$ cat config.mk
export PLATFORM = asap7
export DESIGN_NAME = rb_on_g_reconstruct
export DESIGN_NICKNAME = d
export VERILOG_FILES = /design/src/rtl/rb_on_g_reconstruct.sv
export SDC_FILE = /design/constraint.sdc
export NUM_CORES = 1
export LEC_CHECK = 0
export BUFFER_PORTS_ARGS = -buffer_cell BUFx4_ASAP7_75t_R
export CAP_MARGIN = 20
export CORE_ASPECT_RATIO = 1.25
export CORE_UTILIZATION = 45
export CORNER = TC
export CTS_BUF_LIST = BUFx4_ASAP7_75t_R
export CTS_CLUSTER_SIZE = 8
export DETAILED_ROUTE_END_ITERATION = 10
export PLACE_DENSITY = 0.66
export SYNTH_ARGS = -nofsm -noshare
export SYNTH_HDL_FRONTEND = slang
export SYNTH_SLANG_ARGS = --single-unit
export TNS_END_PERCENT = 30
$ cat constraint.sdc
# times in ps, capacitances in fF
create_clock -name i_clk -period 569 [get_ports i_clk]
set_input_delay 0 -clock i_clk [delete_from_list [all_inputs] [get_ports i_clk]]
set_output_delay 0 -clock i_clk [all_outputs]
set_load 2 [all_outputs]
$ cat src/rtl/rb_on_g_reconstruct.sv
// Purpose : rebuild R and B at Bayer G sites from upstream (G-R)/(G-B) neighbour-sum differences.
// Latency : 2 cycles from input transfer to o_valid, 1 pixel/clk sustained.
// Backpr. : valid/ready both ends; o_ready = ~s1_valid | s2_ready, outputs hold while o_valid & ~i_ready.
//
// Ports:
//   i_clk, i_rst_n                  clock, asynchronous active-low reset
//   i_valid/o_ready                 input handshake; i_sof marks pixel (0,0)
//   i_g_c                           centre pixel value (W bits)
//   i_gr_h/i_gr_v/i_gb_h/i_gb_v     signed W+2 colour-difference sums
//   o_valid/i_ready                 output handshake
//   o_g/o_r/o_b                     centre G, reconstructed R/B (0 at non-G sites)
//   o_is_g/o_sof/o_eof              site and frame tags
//
// Build option: define RB_ON_G_ROUND_EN for round-half-up halving of the
// difference sums; otherwise the halving is a plain floor (arithmetic shift).
module rb_on_g_reconstruct #(
    parameter int pixelBitWidth = 12,
    parameter int IMG_WIDTH     = 640,
    parameter int IMG_HEIGHT    = 480,
    parameter int BAYER_PATTERN = 0
) (
    input  logic                            i_clk,
    input  logic                            i_rst_n,
    input  logic                            i_valid,
    output logic                            o_ready,
    input  logic                            i_sof,
    input  logic [pixelBitWidth-1:0]        i_g_c,
    input  logic signed [pixelBitWidth+1:0] i_gr_h,
    input  logic signed [pixelBitWidth+1:0] i_gr_v,
    input  logic signed [pixelBitWidth+1:0] i_gb_h,
    input  logic signed [pixelBitWidth+1:0] i_gb_v,
    output logic                            o_valid,
    input  logic                            i_ready,
    output logic [pixelBitWidth-1:0]        o_g,
    output logic [pixelBitWidth-1:0]        o_r,
    output logic [pixelBitWidth-1:0]        o_b,
    output logic                            o_is_g,
    output logic                            o_sof,
    output logic                            o_eof
);

    localparam int W  = pixelBitWidth;
    localparam int DW = W + 2;            // difference-sum width
    localparam int XW = W + 3;            // working width: no intermediate can wrap
    localparam int CW = (IMG_WIDTH  > 1) ? $clog2(IMG_WIDTH)  : 1;
    localparam int RW = (IMG_HEIGHT > 1) ? $clog2(IMG_HEIGHT) : 1;

    // ------------------------------------------------------------------
    // Position tracking
    // ------------------------------------------------------------------
    logic [CW-1:0] r_col;
    logic [RW-1:0] r_row;
    logic [CW-1:0] w_col;
    logic [RW-1:0] w_row;
    logic          w_last_col;
    logic          w_last_row;
    logic          w_in_xfer;
    logic          w_s2_ready;
    logic [1:0]    w_phase;
    logic          w_is_g;
    logic          w_red_row;

    // i_sof overrides the counters so a frame can be resynchronised anywhere.
    assign w_col      = i_sof ? '0 : r_col;
    assign w_row      = i_sof ? '0 : r_row;
    assign w_last_col = (w_col == CW'(IMG_WIDTH - 1));
    assign w_last_row = (w_row == RW'(IMG_HEIGHT - 1));

    assign w_s2_ready = ~o_valid | i_ready;
    assign o_ready    = ~r_s1_valid | w_s2_ready;
    assign w_in_xfer  = i_valid & o_ready;

    // Phase 1 = G on a red row, 2 = G on a blue row, 0/3 = R/B sites.
    assign w_phase   = 2'(BAYER_PATTERN) ^ {w_row[0], w_col[0]};
    assign w_is_g    = (w_phase == 2'd1) || (w_phase == 2'd2);
    assign w_red_row = (w_phase == 2'd1);

    always_ff @(posedge i_clk or negedge i_rst_n) begin
        if (!i_rst_n) begin
            r_col <= '0;
            r_row <= '0;
        end else if (w_in_xfer) begin
            if (w_last_col) begin
                r_col <= '0;
                r_row <= w_last_row ? '0 : w_row + RW'(1);
            end else begin
                r_col <= w_col + CW'(1);
                r_row <= w_row;
            end
        end
    end

    // ------------------------------------------------------------------
    // Stage 1: capture centre value, tags and the sums relevant to the site
    // ------------------------------------------------------------------
    logic                 r_s1_valid;
    logic [W-1:0]         r_s1_g;
    logic signed [DW-1:0] r_s1_dr;
    logic signed [DW-1:0] r_s1_db;
    logic                 r_s1_is_g;
    logic                 r_s1_sof;
    logic                 r_s1_eof;

    always_ff @(posedge i_clk or negedge i_rst_n) begin
        if (!i_rst_n) begin
            r_s1_valid <= 1'b0;
            r_s1_g     <= '0;
            r_s1_dr    <= '0;
            r_s1_db    <= '0;
            r_s1_is_g  <= 1'b0;
            r_s1_sof   <= 1'b0;
            r_s1_eof   <= 1'b0;
        end else begin
            if (o_ready) begin
                r_s1_valid <= i_valid;
            end
            if (w_in_xfer) begin
                r_s1_g    <= i_g_c;
                // Red row: R neighbours are left/right, B neighbours above/below.
                r_s1_dr   <= w_red_row ? i_gr_h : i_gr_v;
                r_s1_db   <= w_red_row ? i_gb_v : i_gb_h;
                r_s1_is_g <= w_is_g;
                r_s1_sof  <= (w_col == '0) && (w_row == '0);
                r_s1_eof  <= w_last_col && w_last_row;
            end
        end
    end

    // ------------------------------------------------------------------
    // Stage 2: halve the difference, subtract from G, saturate to [0, 2^W-1]
    // ------------------------------------------------------------------
    function automatic logic signed [XW-1:0] half_diff(input logic signed [DW-1:0] d);
        logic signed [XW-1:0] ext;
        logic signed [XW-1:0] one;
        one = {{(XW-1){1'b0}}, 1'b1};
        ext = {d[DW-1], d};
`ifdef RB_ON_G_ROUND_EN
        // Round half up; the extra bit keeps (max+1) from wrapping.
        return (ext + one) >>> 1;
`else
        one = '0;
        return (ext + one) >>> 1;
`endif
    endfunction

    function automatic logic [W-1:0] rebuild(input logic [W-1:0] g, input logic signed [DW-1:0] d);
        logic signed [XW-1:0] raw;
        raw = $signed({3'b000, g}) - half_diff(d);
        if (raw[XW-1]) begin
            return '0;
        end else if (|raw[XW-2:W]) begin
            return '1;
        end else begin
            return raw[W-1:0];
        end
    endfunction

    always_ff @(posedge i_clk or negedge i_rst_n) begin
        if (!i_rst_n) begin
            o_valid <= 1'b0;
            o_g     <= '0;
            o_r     <= '0;
            o_b     <= '0;
            o_is_g  <= 1'b0;
            o_sof   <= 1'b0;
            o_eof   <= 1'b0;
        end else if (w_s2_ready) begin
            o_valid <= r_s1_valid;
            if (r_s1_valid) begin
                o_g    <= r_s1_g;
                o_r    <= r_s1_is_g ? rebuild(r_s1_g, r_s1_dr) : '0;
                o_b    <= r_s1_is_g ? rebuild(r_s1_g, r_s1_db) : '0;
                o_is_g <= r_s1_is_g;
                o_sof  <= r_s1_sof;
                o_eof  <= r_s1_eof;
            end
        end
    end

endmodule

$ cat asap7_excerpts/config.mk
# From asap7/config.mk (excerpt)
# A value set with ?= is a default, which the design's own settings replace.
export DONT_USE_CELLS          = *x1p*_ASAP7* *xp*_ASAP7*
export DONT_USE_CELLS          += SDF* ICG*
export PLACE_DENSITY ?= 0.60
export MIN_ROUTING_LAYER       ?= M2
export MIN_CLK_ROUTING_LAYER   ?= M4
export MAX_ROUTING_LAYER       ?= M7
$ cat asap7_excerpts/tech.lef
# From asap7/lef/asap7_tech_1x_201209.lef (excerpt)
LAYER M1
  TYPE ROUTING ;
  DIRECTION VERTICAL ;
  PITCH 0.036 ;
  WIDTH 0.018 ;
END M1
LAYER M2
  TYPE ROUTING ;
  DIRECTION HORIZONTAL ;
  WIDTH 0.018 ;
  PITCH 0.045 0.036 ;
END M2
LAYER M3
  TYPE ROUTING ;
  DIRECTION VERTICAL ;
  PITCH 0.036 ;
  WIDTH 0.018 ;
END M3
LAYER M4
  TYPE ROUTING ;
  DIRECTION HORIZONTAL ;
  PITCH 0.048 ;
  WIDTH 0.024 ;
END M4
LAYER M5
  TYPE ROUTING ;
  DIRECTION VERTICAL ;
  PITCH 0.048 ;
  WIDTH 0.024 ;
END M5
LAYER M6
  TYPE ROUTING ;
  DIRECTION HORIZONTAL ;
  PITCH 0.064 ;
  WIDTH 0.032 ;
END M6
LAYER M7
  TYPE ROUTING ;
  DIRECTION VERTICAL ;
  PITCH 0.064 ;
  WIDTH 0.032 ;
  TYPE ROUTING ;
  DIRECTION VERTICAL ;
END M7
# From asap7/lef/asap7sc7p5t_28_R_1x_220121a.lef (excerpt)
SITE asap7sc7p5t
  CLASS CORE ;
  SIZE 0.054 BY 0.270 ;
END asap7sc7p5t
$ cat asap7_excerpts/setRC.tcl
# From asap7/setRC.tcl (excerpt)
# Resistance in kohm and capacitance in fF, per um of wire. Final timing uses extracted values instead.
set_layer_rc -layer M2 -resistance 4.62311E-02 -capacitance 1.84542E-01
set_layer_rc -layer M3 -resistance 3.63251E-02 -capacitance 1.53955E-01
set_layer_rc -layer M4 -resistance 2.03083E-02 -capacitance 1.89434E-01
set_layer_rc -layer M5 -resistance 1.93005E-02 -capacitance 1.71593E-01
set_layer_rc -layer M6 -resistance 1.18619E-02 -capacitance 1.76146E-01
set_layer_rc -layer M7 -resistance 1.25311E-02 -capacitance 1.47030E-01
set_wire_rc -signal -resistance 3.23151E-02 -capacitance 1.73323E-01
set_wire_rc -clock -resistance 5.13971E-02 -capacitance 1.44549E-01
$ cat asap7_excerpts/cells.lib
/* Parts of the Liberty data used for synthesis and timing (excerpt, values as in the source).
   Cells: for some kinds of gate, the type with the most instances after synthesis (run 1). Some
   cells of the worst setup path after layout (run 1) are included. Some of that path's arcs have
   their delay table, with only the index points near the path's slews and loads. Of an arc's
   conditions, only those that set its delay on the path are kept. Further tables are examples, with
   their first few index points only. Units and nominal conditions, the same in each file, are given
   once. Everything else is left out. */
/* asap7/lib/NLDM/asap7sc7p5t_AO_RVT_TT_nldm_211120.lib.gz */
library (asap7sc7p5t_AO_RVT_TT_nldm_211120) {
  delay_model : table_lookup;
  capacitive_load_unit (1,ff);
  leakage_power_unit : "1pW";
  time_unit : "1ps";
  voltage_unit : "1V";
  nom_temperature : 25;
  nom_voltage : 0.7;
  operating_conditions (PVT_0P7V_25C) {
    process : 1;
    temperature : 25;
    voltage : 0.7;
  }
  cell (AO21x1_ASAP7_75t_R) {
    area : 0.08748;
    leakage_power () {
      value : 121.333;
    }
    pin (Y) {
      direction : output;
      function : "(A1 * A2) + (B)";
    }
    pin (A1) {
      direction : input;
      capacitance : 0.556025;
    }
    pin (A2) {
      direction : input;
      capacitance : 0.57002;
    }
    pin (B) {
      direction : input;
      capacitance : 0.570737;
    }
  }
}
/* asap7/lib/NLDM/asap7sc7p5t_INVBUF_RVT_TT_nldm_220122.lib.gz */
library (asap7sc7p5t_INVBUF_RVT_TT_nldm_211120) {
  cell (INVx1_ASAP7_75t_R) {
    area : 0.04374;
    leakage_power () {
      value : 51.1588;
    }
    pin (Y) {
      direction : output;
      function : "!A";
    }
    pin (A) {
      direction : input;
      capacitance : 0.619928;
    }
  }
}
/* asap7/lib/NLDM/asap7sc7p5t_OA_RVT_TT_nldm_211120.lib.gz */
library (asap7sc7p5t_OA_RVT_TT_nldm_211120) {
  lu_table_template (delay_template_7x7_x1) {
    variable_1 : input_net_transition;
    variable_2 : total_output_net_capacitance;
  }
  cell (OA21x2_ASAP7_75t_R) {
    area : 0.10206;
    pin (Y) {
      direction : output;
      function : "(A1 * B) + (A2 * B)";
      timing () {
        related_pin : "B";
        timing_sense : positive_unate;
        timing_type : combinational;
        when : "(A1 * !A2)";
        cell_rise (delay_template_7x7_x1) {
          index_1 ("20, 40, 80");
          index_2 ("1.44, 2.88, 5.76");
          values ( \
            "25.2324, 28.9025, 35.2839", \
            "29.2952, 33.0099, 39.4472", \
            "35.3927, 39.2085, 45.718" \
          );
        }
      }
    }
    pin (A1) {
      direction : input;
      capacitance : 0.554684;
    }
    pin (A2) {
      direction : input;
      capacitance : 0.584891;
    }
    pin (B) {
      direction : input;
      capacitance : 0.572654;
    }
  }
}
/* asap7/lib/NLDM/asap7sc7p5t_SEQ_RVT_TT_nldm_220123.lib */
library (asap7sc7p5t_SEQ_RVT_TT_nldm_220123) {
  lu_table_template (delay_template_7x7) {
    variable_1 : input_net_transition;
    variable_2 : total_output_net_capacitance;
  }
  power_lut_template (passive_power_template_7x1) {
    variable_1 : input_transition_time;
  }
  cell (DFFASRHQNx1_ASAP7_75t_R) {
    area : 0.37908;
    leakage_power () {
      value : 288.555;
    }
    pin (QN) {
      direction : output;
      function : "IQN";
      timing () {
        related_pin : "CLK";
        timing_sense : non_unate;
        timing_type : rising_edge;
        cell_fall (delay_template_7x7) {
          index_1 ("10, 20, 40");
          index_2 ("5.76, 11.52");
          values ( \
            "82.3745, 103.994", \
            "85.7377, 107.359", \
            "91.4094, 113.046" \
          );
        }
      }
    }
    pin (CLK) {
      direction : input;
      capacitance : 0.462899;
      internal_power () {
        when : "(!D * !RESETN * !SETN * !QN)";
        rise_power (passive_power_template_7x1) {
          index_1 ("5, 10, 20");
          values ( \
            "0.267014, 0.264108, 0.259228" \
          );
        }
      }
    }
    pin (D) {
      direction : input;
      capacitance : 0.561679;
    }
    pin (RESETN) {
      direction : input;
      capacitance : 0.73979;
    }
    pin (SETN) {
      direction : input;
      capacitance : 1.07945;
    }
    ff (IQN,IQNN) {
      clear : "!SETN";
      clocked_on : "CLK";
      next_state : "!D";
      preset : "!RESETN";
    }
  }
}
/* asap7/lib/NLDM/asap7sc7p5t_SIMPLE_RVT_TT_nldm_211120.lib.gz */
library (asap7sc7p5t_SIMPLE_RVT_TT_nldm_211120) {
  lu_table_template (delay_template_7x7_x1) {
    variable_1 : input_net_transition;
    variable_2 : total_output_net_capacitance;
  }
  power_lut_template (power_template_7x7_x1) {
    variable_1 : input_transition_time;
    variable_2 : total_output_net_capacitance;
  }
  cell (NAND2x1_ASAP7_75t_R) {
    area : 0.08748;
    leakage_power () {
      value : 91.2355;
    }
    pin (Y) {
      direction : output;
      function : "(!A) + (!B)";
      internal_power () {
        related_pin : "B";
        rise_power (power_template_7x7_x1) {
          index_1 ("5, 10");
          index_2 ("0.72, 1.44, 2.88");
          values ( \
            "0.193895, 0.201608, 0.207855", \
            "0.186267, 0.19231, 0.1993" \
          );
        }
      }
    }
    pin (A) {
      direction : input;
      capacitance : 0.990183;
    }
    pin (B) {
      direction : input;
      capacitance : 0.990331;
    }
  }
  cell (OR2x2_ASAP7_75t_R) {
    area : 0.08748;
    pin (Y) {
      direction : output;
      function : "(A) + (B)";
      timing () {
        related_pin : "B";
        timing_sense : positive_unate;
        timing_type : combinational;
        cell_fall (delay_template_7x7_x1) {
          index_1 ("10, 20, 40, 80");
          index_2 ("1.44, 2.88, 5.76");
          values ( \
            "24.0987, 27.5225, 33.2169", \
            "27.3217, 30.7461, 36.4453", \
            "33.2661, 36.7419, 42.4701", \
            "41.655, 45.286, 51.1951" \
          );
        }
      }
    }
    pin (A) {
      direction : input;
      capacitance : 0.506717;
    }
    pin (B) {
      direction : input;
      capacitance : 0.520764;
    }
  }
  cell (OR4x1_ASAP7_75t_R) {
    area : 0.10206;
    pin (Y) {
      direction : output;
      function : "(A) + (B) + (C) + (D)";
      timing () {
        related_pin : "A";
        timing_sense : positive_unate;
        timing_type : combinational;
        cell_fall (delay_template_7x7_x1) {
          index_1 ("20, 40, 80, 160");
          index_2 ("1.44, 2.88");
          values ( \
            "38.9533, 45.5377", \
            "44.657, 51.1899", \
            "53.5045, 60.4767", \
            "66.7744, 73.6248" \
          );
        }
      }
    }
    pin (A) {
      direction : input;
      capacitance : 0.596175;
    }
    pin (B) {
      direction : input;
      capacitance : 0.551855;
    }
    pin (C) {
      direction : input;
      capacitance : 0.547777;
    }
    pin (D) {
      direction : input;
      capacitance : 0.567232;
    }
  }
}
# Word-level counts from Yosys, hierarchy flattened
# Cells that the tools add are included.
# word_totals
register_bits	103
out_inout_bits	41
inputBits	73
word_cells	50
# op_classes
bitwise	5
n_mux	13
reduce_logical	8
n_eq_ne	4
addsub	4
# op_table
op	count
two-way mux 12 bit	6
two-way mux 14 bit	2
subtractor 13 x 13 -> 14 bit	2
two-way mux 9 bit	3
two-way mux 10 bit	2
adder 10 x 1 -> 10 bit, second input constant	1
== test 10 bit, second input constant	1
logical NOT 10 bit	1
adder 9 x 1 -> 9 bit, second input constant	1
== test 9 bit, second input constant	1
logical NOT 9 bit	1
OR reduction 2 bit	2
== test 2 x 1 -> 1 bit, second input constant	1
== test 2 bit, second input constant	1
logical AND 1 bit	2
NOT 1 bit	2
OR 1 bit	2
AND reduction 2 bit	1
AND 1 bit	1
logical OR 1 bit	1

# Logic depth before layout (Yosys ltp)
# Gate-level depths: netlist (run 1).
# logic_depth
ltp_word	5
ltp_mapped	11
depth_no_buf	10

# Worst setup path after synthesis (run 1)
# No wires, ideal clock.
# synth_path
path_type	register -> register
startpoint	register r_s1_g[0]
endpoint	register o_b[10]
n_path_buf	1
setup_ps	26.9
required_ps	542.1
t_arrival_ps	366.3
slack_ps	175.8
stages_incl_launch_ff	12
period_less_slack_ps	393.2
cell_sequence	DFFASRHQNx1 > INVx1 > OR2x2 > FAx1 > MAJx2 > OA211x2 > OA31x2 > OA31x2 > AO21x1 > BUFx2 > AO21x1 > OAI21x1
# synth_via
elab_chain_len	5
# synth_lines
item	line_no	rtl
from (decl)	97	logic [W-1:0] r_s1_g;
from (signal assigned)	118	r_s1_g <= i_g_c;
subtractor 13 x 13 -> 14 bit *	148	raw = $signed({3'b000, g}) - half_diff(d);
OR reduction 2 bit	151	end else if (|raw[XW-2:W]) begin
two-way mux 12 bit	151	
two-way mux 12 bit *	149	if (raw[XW-1]) begin
two-way mux 12 bit *	172	o_b <= r_s1_is_g ? rebuild(r_s1_g, r_s1_db) : '0;
to (signal assigned)	172	
to (decl)	36	output logic [pixelBitWidth-1:0] o_b,
# Mark *: on every way between the ends. The rest lies on a longest branch, timed or not.
# A chain may end at the register's enable or synchronous reset.

# Final worst setup path (run 1)
# layout_path
startpoint	register r_col[0]
endpoint	register r_row[8]
# layout_via
elab_chain_len	3
# layout_lines
item	line_no	rtl
from (decl)	51	logic [CW-1:0] r_col;
from (signal assigned)	87	r_col <= w_col + CW'(1);
two-way mux 10 bit	64	assign w_col = i_sof ? '0 : r_col;
== test 10 bit	66	assign w_last_col = (w_col == CW'(IMG_WIDTH - 1));
two-way mux 9 bit	83	if (w_last_col) begin
to (signal assigned)	85	r_row <= w_last_row ? '0 : w_row + RW'(1);
to (signal assigned)	88	r_row <= w_row;
to (decl)	52	logic [RW-1:0] r_row;
# Every way passes these cells.

# Use of the excerpt's cells after synthesis (run 1)
# synth_cell_usage
cell_type	count	total_area_um2
INVx1	112	4.899
DFFASRHQNx1	101	38.287
NAND2x1	57	4.986
AO21x1	47	4.112
OA21x2	36	3.674
OR2x2	10	0.875
OR4x1	7	0.714
types not in the excerpt (28)	301	35.269
total	671	92.816

# Worst setup path after layout (run 1), arc by arc
# With extracted wires. A load is pins plus wire; the timer also models wire resistance, so a delay can differ from the table's value at that load.
# layout_path_start
path_type	register -> register
launch_clock_arrival_ps	67.4
# layout_arcs
cell_type	pins	edges	wire_delay_in_ps	in_slew_ps	output_load_fF	cell_delay_ps	t_out_ps
DFFASRHQNx1	CLK -> QN	rise -> fall	0.0	30.0	8.36	97.4	164.8
OR4x1	A -> Y	fall -> fall	1.9	77.4	2.63	58.5	225.2
OR4x2	D -> Y	fall -> fall	0.2	29.2	5.48	61.0	286.4
OR2x2	A -> Y	fall -> fall	0.4	32.6	4.14	35.9	322.7
OR3x2	C -> Y	fall -> fall	0.6	21.5	5.33	48.0	371.2
OR3x1	C -> Y	fall -> fall	0.5	29.1	2.91	42.4	414.1
OR2x2	B -> Y	fall -> fall	0.2	27.5	1.76	30.3	444.6
OAI21x1	A2 -> Y	fall -> rise	0.2	13.3	0.63	12.1	456.9
OA21x2	B -> Y	rise -> rise	0.0	22.2	0.74	23.9	480.8
# layout_capture
t_arrival_ps	480.9
required_ps	620.7
slack_ps	139.8

==> results_tabular.tex, run 1 <==
\begin{tabular}{lr}
\hline
Metric & Value \\
\hline
\multicolumn{2}{l}{\textbf{Logic synthesis}} \\
Simple-gate share of the synthesized area & 0.141 \\
Combinational family with the most area after synthesis & compound AO/OA/AOI/OAI gates \\
Area share of fa/ha/maj cells after synthesis & 0.0242 \\
Cell type with the largest total area after synthesis & DFFASRHQNx1\_ASAP7\_75t\_R \\
Seq cells post-synth & 101 \\
Area fraction of the dominant cell type after synthesis & 0.413 \\
Post-synthesis share of cell area spent on xor and xnor gates & 0.0778 \\
Sequential area share after synthesis & 0.413 \\
Number of distinct library cells after synthesis & 35 \\
Mean post-synth cell area & 0.138 um2 \\
Cells after synthesis & 671 \\
Area of the mapped netlist & 92.8 um2 \\
Top post-synthesis cells by area & DFFASRHQNx1\_ASAP7\_75t\_R 41\%, NAND2x1\_ASAP7\_75t\_R 5.4\%, XNOR2x2\_ASAP7\_75t\_R 5.4\% \\
Ys flop type & DFFASRHQNx1\_ASAP7\_75t\_R \\
Warnings from Yosys & 1 \\
Compound-gate portion of the synthesized area & 0.259 \\
Share of synthesized registers carrying an async set or reset & 1.00 \\
\multicolumn{2}{l}{\textbf{Pwr}} \\
PnR Total Power & 740 uW \\
Worst IR drop on VDD & 1.90 mV \\
Pwr per Cell Area & 6080 nW/um2 \\
Leakage power total & 0.0868 uW \\
\multicolumn{2}{l}{\textbf{CTS}} \\
Skew-Pair Late Insertion Delay & 68 ps \\
Clock transition at the registers of the reported paths & 30 ps \\
Total of hold buffers inserted after clock tree synthesis & 148 \\
TritonCTS sink count & 101 \\
Clock Tree Root & BUFx4\_ASAP7\_75t\_R \\
TritonCTS clock tree & built \\
Number of cells upsized or downsized after cts & 0 \\
Setup Fix Bufs, Post-CTS & 0 \\
Inserted Clock Buffers & 9 \\
CTS H-Tree Depth & 3 \\
Number of buffers on the longest clock path & 2 \\
\multicolumn{2}{l}{\textbf{Route}} \\
Number of iterations in the first detailed-routing pass & 4 \\
Routed wire length & 2010 um \\
WL/cell & 1.78 um \\
Violation count after the first detailed-routing iteration & 170 \\
Vias per std cell & 6.43 \\
Count of unresolved DRC violations after routing & 0 \\
Count of antenna-violating nets left after detailed routing & 0 \\
Routed vias & 7,257 \\
\multicolumn{2}{l}{\textbf{Min path}} \\
Class of the most critical hold timing path & input port to register \\
Hold path cells & 5 \\
\multicolumn{2}{l}{\textbf{Die}} \\
Initial Utilization & 0.455 \\
Die area & 268 um2 \\
Die Span Y & 18.1 um \\
Site Rows & 59 \\
Area of the core & 204 um2 \\
Number of top-level pins & 114 \\
Die Wd & 14.8 um \\
\multicolumn{2}{l}{\textbf{Timing}} \\
Setup Skew & 5.58 ps \\
Fin crit period & 429 ps \\
Period utilization & 0.754 \\
Worst Tran Pin Value & 189 ps \\
Setup TNS after final layout & 0 ps \\
Worst hold slack across all endpoints & 3.74 ps \\
Final hold violations & 0 \\
Maximum frequency from static timing analysis & 2330 MHz \\
Max transition margin & 0.409 \\
Setup repair after global routing missed its margin & false \\
Max-slew violation count & 0 \\
Final setup fails & 0 \\
\multicolumn{2}{l}{\textbf{Placement}} \\
Placed inst area & 109 um2 \\
Final GP Congestion & 0.557 \\
Number of input and output port buffers inserted & 109 \\
Placed cell count & 964 \\
DP HPWL & 1510 um \\
\multicolumn{2}{l}{\textbf{Worst setup path}} \\
Number of cells on the worst reg-to-reg path & 8 \\
Critical path endpoint category & register \\
Crit path DAT & 481 ps \\
CP required & 621 ps \\
Kind of launch point of the worst setup path & register \\
Highest fanout seen on the critical path & 10 \\
Class of the most critical setup path & register to register \\
\multicolumn{2}{l}{\textbf{Final layout}} \\
Final standard cell area without fillers & 122 um2 \\
Final non-filler cell total & 1,129 \\
Number of diodes added for antenna fixing & 0 \\
Synth-to-layout area growth & 31.1\% \\
Total number of nets in the final design & 1,081 \\
Ratio of cells with drive above 1 in the final layout & 0.439 \\
\multicolumn{2}{l}{\textbf{Flow run}} \\
Number of max-cap violations & 0 \\
\multicolumn{2}{l}{\textbf{GRT}} \\
Wire length of the first global-routing pass & 3290 um \\
Total global routing track utilization & 0.0934 \\
Vias in the first global route & 6,833 \\
Largest net degree at the start of global routing & 62 \\
Sum of overflow across all layers after global routing & 0 \\
\multicolumn{2}{l}{\textbf{Run status}} \\
Result of the run & complete, no violations \\
\hline
\end{tabular}
worst max-delay path, cell delays in order, from the launching register on:
cell	delay (ps)
DFFASRHQNx1_ASAP7_75t_R	97
OR4x1_ASAP7_75t_R	59
OR4x2_ASAP7_75t_R	61
OR2x2_ASAP7_75t_R	36
OR3x2_ASAP7_75t_R	48
OR3x1_ASAP7_75t_R	42
OR2x2_ASAP7_75t_R	30
OAI21x1_ASAP7_75t_R	12
OA21x2_ASAP7_75t_R	24
layer usage:
layer,vias to the layer above,wire length [um],track usage
M6,0,0,0
M2,3997,721,0.199
M4,79,134,0.0225
M7,-,0,0
M3,377,1080,0.205
M1,2804,-,-
M5,0,74,0.0277
cells by family (layout without fill, tap and decap cells):
logic type               after synthesis  after routing
buffers and inverters                152            392
adder cells (fa/ha/maj)               16             16
flip-flops                           101            101
other                                  1            101
AO/OA/AOI/OAI                        210            210
AND/OR/NAND/NOR                      146            146
XOR/XNOR                              45             45
area by class of cell:
type / instances / area [um2]
clock inverter: 5 / 0.335
tap: 118 / 3.44
timing repair buffer: 264 / 22.6
multi-input combinational: 417 / 46.6
sequential: 101 / 38.3
clock buffer: 11 / 1.12
fill: 1069 / 82.2
tie: 101 / 4.42
inverter: 112 / 4.90
worst paths after layout:
kind                                from         to  slack (ps)
worst max-delay path            r_col[0]   r_row[8]         140
worst min-delay path            i_g_c[3]  r_s1_g[3]           4
worst max register to register  r_col[0]   r_row[8]         140
worst min register to register    o_r[2]     o_r[2]          55
max in group asynchronous        i_rst_n     o_b[5]         506
min in group asynchronous        i_rst_n   r_row[0]          10
registers in the layout, summed over array words and instances (netlist names):
name and count:
o_b 12, o_eof 1, o_g 12, o_is_g 1, o_r 12, o_sof 1
o_valid 1, r_col 10, r_row 9, r_s1_db 13, r_s1_dr 13, r_s1_eof 1
r_s1_g 12, r_s1_is_g 1, r_s1_sof 1, r_s1_valid 1
stage by stage:
step | worst slack [ps] | utilization
floorplan | 176 | -
global placement | 155 | 0.536
detailed placement | 150 | 0.536
CTS | 143 | 0.596
global route | 131 | 0.597
finish | 140 | 0.597
cell usage in the layout, fill, tap and decap left out, drive strengths merged, types with 9 or more instances in the layout:
cell,instances
AND3,14
AO21,47
AOI21,32
BUF,275
DFFASRHQN,101
INV,117
MAJ,14
NAND2,57
NOR2,9
OA21,36
OA211,33
OAI21,36
OR2,10
OR3,31
TIEHI,101
XNOR2,31
XOR2,14
Yosys cell counts (6+ instances only):
library cell	number
AND2x2_ASAP7_75t_R	8
AND3x1_ASAP7_75t_R	14
AO21x1_ASAP7_75t_R	47
AOI21x1_ASAP7_75t_R	32
BUFx2_ASAP7_75t_R	39
DFFASRHQNx1_ASAP7_75t_R	101
INVx1_ASAP7_75t_R	112
MAJx2_ASAP7_75t_R	14
NAND2x1_ASAP7_75t_R	57
NOR2x1_ASAP7_75t_R	9
OA211x2_ASAP7_75t_R	33
OA21x2_ASAP7_75t_R	36
OA31x2_ASAP7_75t_R	6
OAI21x1_ASAP7_75t_R	36
OR2x2_ASAP7_75t_R	10
OR3x1_ASAP7_75t_R	30
OR4x1_ASAP7_75t_R	7
XNOR2x2_ASAP7_75t_R	31
XOR2x2_ASAP7_75t_R	14
power by group:
| group | internal, uW | switching [uW] |
|---|---|---|
| registers | 223 | 47.8 |
| clock network | 37.7 | 69.3 |
| logic | 204 | 159 |
Power figures use the tool's default switching activity.
==> run 2, diff against run 1 <==
ABC_AREA = 1   (was default)
PLACE_DENSITY = 0.65   (was 0.66)
clock period = 400 ps   (was 569 ps; I/O delays follow)
==> results_tabular.tex, run 2 <==
\begin{tabular}{lr}
\hline
Metric & Value \\
\hline
\multicolumn{2}{l}{\textbf{Placement}} \\
Placed cell count & 1,127 \\
Number of input and output port buffers inserted & 109 \\
Final GP Congestion & 0.538 \\
DP HPWL & 1750 um \\
\multicolumn{2}{l}{\textbf{Logic synthesis}} \\
Area fraction of the dominant cell type after synthesis & 0.354 \\
Top post-synthesis cells by area & DFFASRHQNx1\_ASAP7\_75t\_R 35\%, NOR2x1\_ASAP7\_75t\_R 7.3\%, OAI21x1\_ASAP7\_75t\_R 6.8\% \\
Number of distinct library cells after synthesis & 41 \\
Synth top cells by count & 116 x INVx1\_ASAP7\_75t\_R, 101 x DFFASRHQNx1\_ASAP7\_75t\_R, 90 x NOR2x1\_ASAP7\_75t\_R, 77 x NAND2x1\_ASAP7\_75t\_R, 73 x AO21x1\_ASAP7\_75t\_R \\
Mean post-synth cell area & 0.133 um2 \\
Sequential area share after synthesis & 0.354 \\
Warnings from Yosys & 1 \\
Ys flop type & DFFASRHQNx1\_ASAP7\_75t\_R \\
Cells after synthesis & 813 \\
Most numerous cell in the Yosys netlist & INVx1\_ASAP7\_75t\_R \\
Area of the mapped netlist & 108 um2 \\
Seq cells post-synth & 101 \\
Share of synthesized registers carrying an async set or reset & 1.00 \\
Cell type with the largest total area after synthesis & DFFASRHQNx1\_ASAP7\_75t\_R \\
\multicolumn{2}{l}{\textbf{Final layout}} \\
Biggest regs & r\_s1\_db: 13 flops, r\_s1\_dr: 13 flops \\
Number of diodes added for antenna fixing & 0 \\
Commonest non-fill, non-tap cells in the layout & 145 x BUFx2\_ASAP7\_75t\_R, 119 x BUFx4\_ASAP7\_75t\_R, 113 x INVx1\_ASAP7\_75t\_R \\
Final non-filler cell total & 1,290 \\
Filler cell count in the final layout & 1,312 \\
Ratio of cells with drive above 1 in the final layout & 0.366 \\
Synth-to-layout area growth & 27.3\% \\
Total number of nets in the final design & 1,234 \\
Leading cell type in the layout, fill and taps excluded & BUFx2\_ASAP7\_75t\_R \\
\multicolumn{2}{l}{\textbf{CTS}} \\
Clock transition at the registers of the reported paths & 31 ps \\
Inserted Clock Buffers & 9 \\
Skew-Pair Late Insertion Delay & 69 ps \\
TritonCTS clock tree & built \\
Number of buffers on the longest clock path & 2 \\
CTS H-Tree Depth & 3 \\
TritonCTS sink count & 101 \\
Clock Tree Root & BUFx4\_ASAP7\_75t\_R \\
\multicolumn{2}{l}{\textbf{Timing}} \\
Period utilization & 0.921 \\
Setup Skew & 5.09 ps \\
Setup repair after global routing missed its margin & false \\
Final setup fails & 0 \\
Maximum frequency from static timing analysis & 2720 MHz \\
Max transition margin & 0.612 \\
Final hold violations & 0 \\
Setup TNS after final layout & 0 ps \\
Max-slew violation count & 0 \\
Worst Tran Pin Value & 124 ps \\
Fin crit period & 368 ps \\
\multicolumn{2}{l}{\textbf{Worst setup path}} \\
Class of the most critical setup path & register to register \\
Kind of launch point of the worst setup path & register \\
Crit path DAT & 418 ps \\
Critical path endpoint category & register \\
Highest fanout seen on the critical path & 11 \\
CP required & 450 ps \\
\multicolumn{2}{l}{\textbf{Route}} \\
Count of unresolved DRC violations after routing & 0 \\
Number of iterations in the first detailed-routing pass & 4 \\
Routed wire length & 2320 um \\
Vias per std cell & 6.22 \\
Count of antenna-violating nets left after detailed routing & 0 \\
Violation count after the first detailed-routing iteration & 161 \\
Routed vias & 8,018 \\
WL/cell & 1.80 um \\
\multicolumn{2}{l}{\textbf{GRT}} \\
Largest net degree at the start of global routing & 74 \\
Sum of overflow across all layers after global routing & 0 \\
Total global routing track utilization & 0.0964 \\
Wire length of the first global-routing pass & 3770 um \\
Vias in the first global route & 7,850 \\
\multicolumn{2}{l}{\textbf{Die}} \\
Area of the core & 235 um2 \\
Number of top-level pins & 114 \\
Die Span Y & 19.3 um \\
Die Wd & 15.9 um \\
Die area & 307 um2 \\
Initial Utilization & 0.460 \\
Site Rows & 63 \\
\multicolumn{2}{l}{\textbf{Pwr}} \\
Leakage power total & 0.0987 uW \\
Pwr per Cell Area & 8170 nW/um2 \\
Worst IR drop on VDD & 3.27 mV \\
\multicolumn{2}{l}{\textbf{Min path}} \\
Class of the most critical hold timing path & input port to register \\
\multicolumn{2}{l}{\textbf{Flow run}} \\
Number of max-cap violations & 0 \\
\multicolumn{2}{l}{\textbf{Run status}} \\
Result of the run & complete, no violations \\
\hline
\end{tabular}
## run 2: changes by cell type after synthesis, moves of 20 or more
| cell | change |
|---|---|
| OA211x2_ASAP7_75t_R | -32 |
| OA21x2_ASAP7_75t_R | -29 |
| OR3x1_ASAP7_75t_R | -29 |
| NAND2x2_ASAP7_75t_R | +32 |
| AND3x1_ASAP7_75t_R | +22 |
| NOR2x1_ASAP7_75t_R | +81 |
| NAND2x1_ASAP7_75t_R | +20 |
| XNOR2x2_ASAP7_75t_R | -21 |
| AO21x1_ASAP7_75t_R | +26 |
| OAI21x1_ASAP7_75t_R | +27 |
## run 2: power breakdown
part	internal [uW]	switching, uW
clock	51.4	105
sequential	295	48.7
combinational	292	333
total	638	486
## run 2: routing by layer
| layer | GRT usage | vias up | wire (um) |
|---|---|---|---|
| M2 | 0.198 | 4380 | 809 |
| M1 | - | 3168 | - |
| M4 | 0.0165 | 87 | 148 |
| M7 | 0 | - | 0 |
| M5 | 0.0330 | 0 | 100 |
| M3 | 0.218 | 383 | 1260 |
| M6 | 0 | 0 | 0 |
## run 2: cell families after synthesis
kind of cell | synth area share
compound gates | 0.216
buf+inv | 0.0916
fa+ha+maj | 0.00620
xor+xnor | 0.0738
simple gates | 0.257
other cells | 0.000405
flops | 0.354
## run 2: critical path: stages, from the launching register on
cell,delay (ps)
DFFASRHQNx1_ASAP7_75t_R,65
BUFx6f_ASAP7_75t_R,26
NAND2x1_ASAP7_75t_R,23
FAx1_ASAP7_75t_R,30
INVx1_ASAP7_75t_R,26
NAND2x1_ASAP7_75t_R,13
AOI21x1_ASAP7_75t_R,27
NAND2x2_ASAP7_75t_R,16
NOR2x1_ASAP7_75t_R,18
NOR2x1_ASAP7_75t_R,14
AOI21x1_ASAP7_75t_R,13
BUFx3_ASAP7_75t_R,36
INVx1_ASAP7_75t_R,24
OAI21x1_ASAP7_75t_R,16
## run 2: final timing paths
| check | startpoint | end | slack, ps | depth (start not counted) |
|---|---|---|---|---|
| max | r_s1_g[0] | o_r[1] | 32 | 13 |
| min | i_gr_h[6] | r_s1_dr[6] | 3 | 5 |
| max reg2reg | r_s1_g[0] | o_r[1] | 32 | 13 |
| min reg2reg | r_col[6] | r_col[6] | 67 | 1 |
| max in group asynchronous | i_rst_n | o_r[4] | 329 | 6 |
| min in group asynchronous | i_rst_n | r_row[2] | 14 | 6 |
## run 2: through the flow
step            util  worst slack (ps)  power (uW)  hold slack, ps  instance area, um2
6_report       0.585              31.8        1120            3.39                 138
5_1_grt        0.585              11.0        1170           0.234                 138
4_1_cts        0.584              7.80        1130           0.894                 137
3_5_place_dp   0.532              9.47         941            20.3                 125
3_3_place_gp   0.532              14.3         939            20.2                 125
2_1_floorplan      -              32.8         838           -21.2                 112
## run 2: timing repair
item / CTS / global route
endpoints found under the setup margin: 0 / 23
endpoints found under the hold margin: 130 / 1
setup buffers: 0 / 1
hold buffers: 145 / 1
## run 2: layout make-up
cell class                      count  area [um2]  share of cell area
Multi-Input combinational cell    543        59.9               0.435
Tap cell                          126        3.67              0.0267
Tie cell                          101        4.42              0.0321
Timing Repair Buffer              278        24.1               0.175
Clock buffer                       10        1.02             0.00742
Inverter                          125        5.72              0.0415
Clock inverter                      6       0.467             0.00339
Sequential cell                   101        38.3               0.278
==> run 3, diff against run 2 <==
--- a/config.mk
+++ b/config.mk
@@ -8,3 +8,2 @@
 export ABC_AREA = 1
-export BUFFER_PORTS_ARGS = -buffer_cell BUFx4_ASAP7_75t_R
 export CAP_MARGIN = 20
@@ -16,3 +15,4 @@
 export DETAILED_ROUTE_END_ITERATION = 10
-export PLACE_DENSITY = 0.65
+export DONT_BUFFER_PORTS = 1
+export PLACE_DENSITY = 0.61
 export SYNTH_ARGS = -nofsm -noshare
==> constraint.sdc (replaced) <==
# times in ps, capacitances in fF
create_clock -name i_clk -period 400 [get_ports i_clk]
set_input_delay 40 -clock i_clk [delete_from_list [all_inputs] [get_ports i_clk]]
set_output_delay 40 -clock i_clk [all_outputs]
set_load 2 [all_outputs]
==> results_tabular.tex, run 3 (synthesized netlist as in run 2, its figures left out) <==
\begin{tabular}{lr}
\hline
Metric & Value \\
\hline
\multicolumn{2}{l}{\textbf{Run status}} \\
Result of the run & complete, no violations \\
\multicolumn{2}{l}{\textbf{GRT}} \\
Vias in the first global route & 6,794 \\
Wire length of the first global-routing pass & 3450 um \\
Sum of overflow across all layers after global routing & 0 \\
Total global routing track utilization & 0.0900 \\
Largest net degree at the start of global routing & 102 \\
\multicolumn{2}{l}{\textbf{Final layout}} \\
Number of diodes added for antenna fixing & 0 \\
Total number of nets in the final design & 1,075 \\
Ratio of cells with drive above 1 in the final layout & 0.266 \\
Synth-to-layout area growth & 13.7\% \\
Biggest regs & r\_s1\_db: 13 flops, r\_s1\_dr: 13 flops \\
Final standard cell utilization of the core & 0.523 \\
Leading cell type in the layout, fill and taps excluded & INVx1\_ASAP7\_75t\_R \\
Commonest non-fill, non-tap cells in the layout & 113 x INVx1\_ASAP7\_75t\_R, 101 x DFFASRHQNx1\_ASAP7\_75t\_R, 101 x TIEHIx1\_ASAP7\_75t\_R \\
Filler cell count in the final layout & 1,301 \\
\multicolumn{2}{l}{\textbf{Min path}} \\
Class of the most critical hold timing path & input port to register \\
Hold Path Origin & i\_gb\_v[5] \\
\multicolumn{2}{l}{\textbf{Worst setup path}} \\
CP endpoint & o\_b[1] \\
Kind of launch point of the worst setup path & register \\
CP required & 450 ps \\
Source of the worst register-to-register timing path & r\_s1\_g[0] \\
Critical register-to-register path endpoint & o\_b[1] \\
Class of the most critical setup path & register to register \\
Crit path launch & r\_s1\_g[0] \\
Number of cells on the worst reg-to-reg path & 12 \\
Crit path DAT & 426 ps \\
Critical path endpoint category & register \\
Worst R2R Setup Slack & 24 ps \\
Highest fanout seen on the critical path & 11 \\
\multicolumn{2}{l}{\textbf{Placement}} \\
Number of input and output port buffers inserted & 0 \\
DP HPWL & 1710 um \\
Pre-CTS worst setup slack & 11.1 ps \\
Final GP Congestion & 0.528 \\
\multicolumn{2}{l}{\textbf{Die}} \\
Number of top-level pins & 114 \\
Die Span Y & 19.3 um \\
Initial Utilization & 0.460 \\
Area of the core & 235 um2 \\
Die Wd & 15.9 um \\
Site Rows & 63 \\
Die area & 307 um2 \\
\multicolumn{2}{l}{\textbf{Route}} \\
Count of unresolved DRC violations after routing & 0 \\
Vias per std cell & 6.37 \\
Number of iterations in the first detailed-routing pass & 4 \\
Count of antenna-violating nets left after detailed routing & 0 \\
Routed wire length & 2190 um \\
Violation count after the first detailed-routing iteration & 144 \\
WL/cell & 1.94 um \\
Routed vias & 7,204 \\
\multicolumn{2}{l}{\textbf{Timing}} \\
Period utilization & 0.941 \\
Max transition margin & 0.366 \\
Setup repair after global routing missed its margin & false \\
Final hold violations & 0 \\
Worst hold slack across all endpoints & 3.80 ps \\
Worst Tran Pin Value & 203 ps \\
Final setup fails & 0 \\
Max-slew violation count & 0 \\
Maximum frequency from static timing analysis & 2660 MHz \\
Setup Skew & 6.84 ps \\
Fin crit period & 376 ps \\
Setup TNS after final layout & 0 ps \\
Final setup slack of the worst path & 23.6 ps \\
\multicolumn{2}{l}{\textbf{Pwr}} \\
Pwr per Cell Area & 8580 nW/um2 \\
Combinational share of power & 0.520 \\
Reg power frac & 0.326 \\
Clock group share of total power & 0.155 \\
Psw & 475 uW \\
Worst IR drop on VDD & 3.33 mV \\
Leakage power total & 0.0801 uW \\
Net Sw Frac & 0.450 \\
Design internal power & 580 uW \\
\multicolumn{2}{l}{\textbf{CTS}} \\
Inserted Clock Buffers & 9 \\
Clock transition at the registers of the reported paths & 33 ps \\
TritonCTS clock tree & built \\
Number of buffers on the longest clock path & 2 \\
Skew-Pair Late Insertion Delay & 71 ps \\
TritonCTS sink count & 101 \\
CTS H-Tree Depth & 3 \\
Clock Tree Root & BUFx4\_ASAP7\_75t\_R \\
\multicolumn{2}{l}{\textbf{Flow run}} \\
Number of max-cap violations & 0 \\
\hline
\end{tabular}
-- run 3: worst min-delay path by stage --
stage          slack, ps          to  depth (start not counted)
4_1_cts              0.1  r_s1_g[11]                          3
3_3_place_gp          23     o_g[10]                          0
5_1_grt             0.05  r_s1_dr[6]                          3
2_1_floorplan         19      o_b[0]                          0
3_5_place_dp          22     o_g[10]                          0
6_report               4  r_s1_db[5]                          3
-- run 3: critical path, stage by stage, from the launching register on --
cell	delay, ps
DFFASRHQNx1_ASAP7_75t_R	82
NAND2x1_ASAP7_75t_R	36
FAx1_ASAP7_75t_R	32
INVx1_ASAP7_75t_R	26
NAND2x1_ASAP7_75t_R	13
AOI21x1_ASAP7_75t_R	27
NAND2x2_ASAP7_75t_R	16
NOR2x1_ASAP7_75t_R	18
NOR2x1_ASAP7_75t_R	14
AOI21x1_ASAP7_75t_R	13
BUFx3_ASAP7_75t_R	37
INVx1_ASAP7_75t_R	24
OAI21x1_ASAP7_75t_R	17
-- run 3: power by group through the flow --
| stage | Combinational [uW] | Clock [uW] | Sequential, uW |
|---|---|---|---|
| floorplan | 502 | 0 | 337 |
| global placement | 517 | 0 | 352 |
| detailed placement | 519 | 0 | 352 |
| CTS | 551 | 167 | 345 |
| global route | 579 | 175 | 347 |
| finish | 549 | 163 | 344 |
-- run 3: through the flow --
stage	total power [uW]	cell area, um2	instances
2_1_floorplan	838	112	913
5_1_grt	1100	123	1131
3_5_place_dp	871	114	1016
6_report	1060	123	1131
4_1_cts	1060	122	1116
3_3_place_gp	869	114	1016
-- run 3: what timing repair did --
| item | 4_1_cts | 5_1_grt |
|---|---|---|
| hold buffers | 84 | 14 |
| setup buffers | 0 | 1 |
| hold endpoints to repair | 147 | 22 |
| endpoints found under the setup margin | 0 | 15 |
-- run 3: routing by layer --
layer	vias to the layer above	routed length [um]	part of all wire	track usage
M7	-	0	0	0
M6	0	0	0	0
M5	0	105	0.048	0.0302
M4	78	156	0.071	0.0231
M3	301	1160	0.53	0.195
M2	3971	776	0.35	0.189
M1	2854	-	-	-
-- run 3: area by class of cell --
cell class,count,area (um2),share of cell area
clock buffer,10,1.02,0.00830
clock inverter,6,0.773,0.00628
inverter,125,5.72,0.0465
multi-input combinational,543,59.9,0.487
sequential,101,38.3,0.311
tap,126,3.67,0.0299
tie,101,4.42,0.0359
timing repair buffer,119,9.20,0.0748
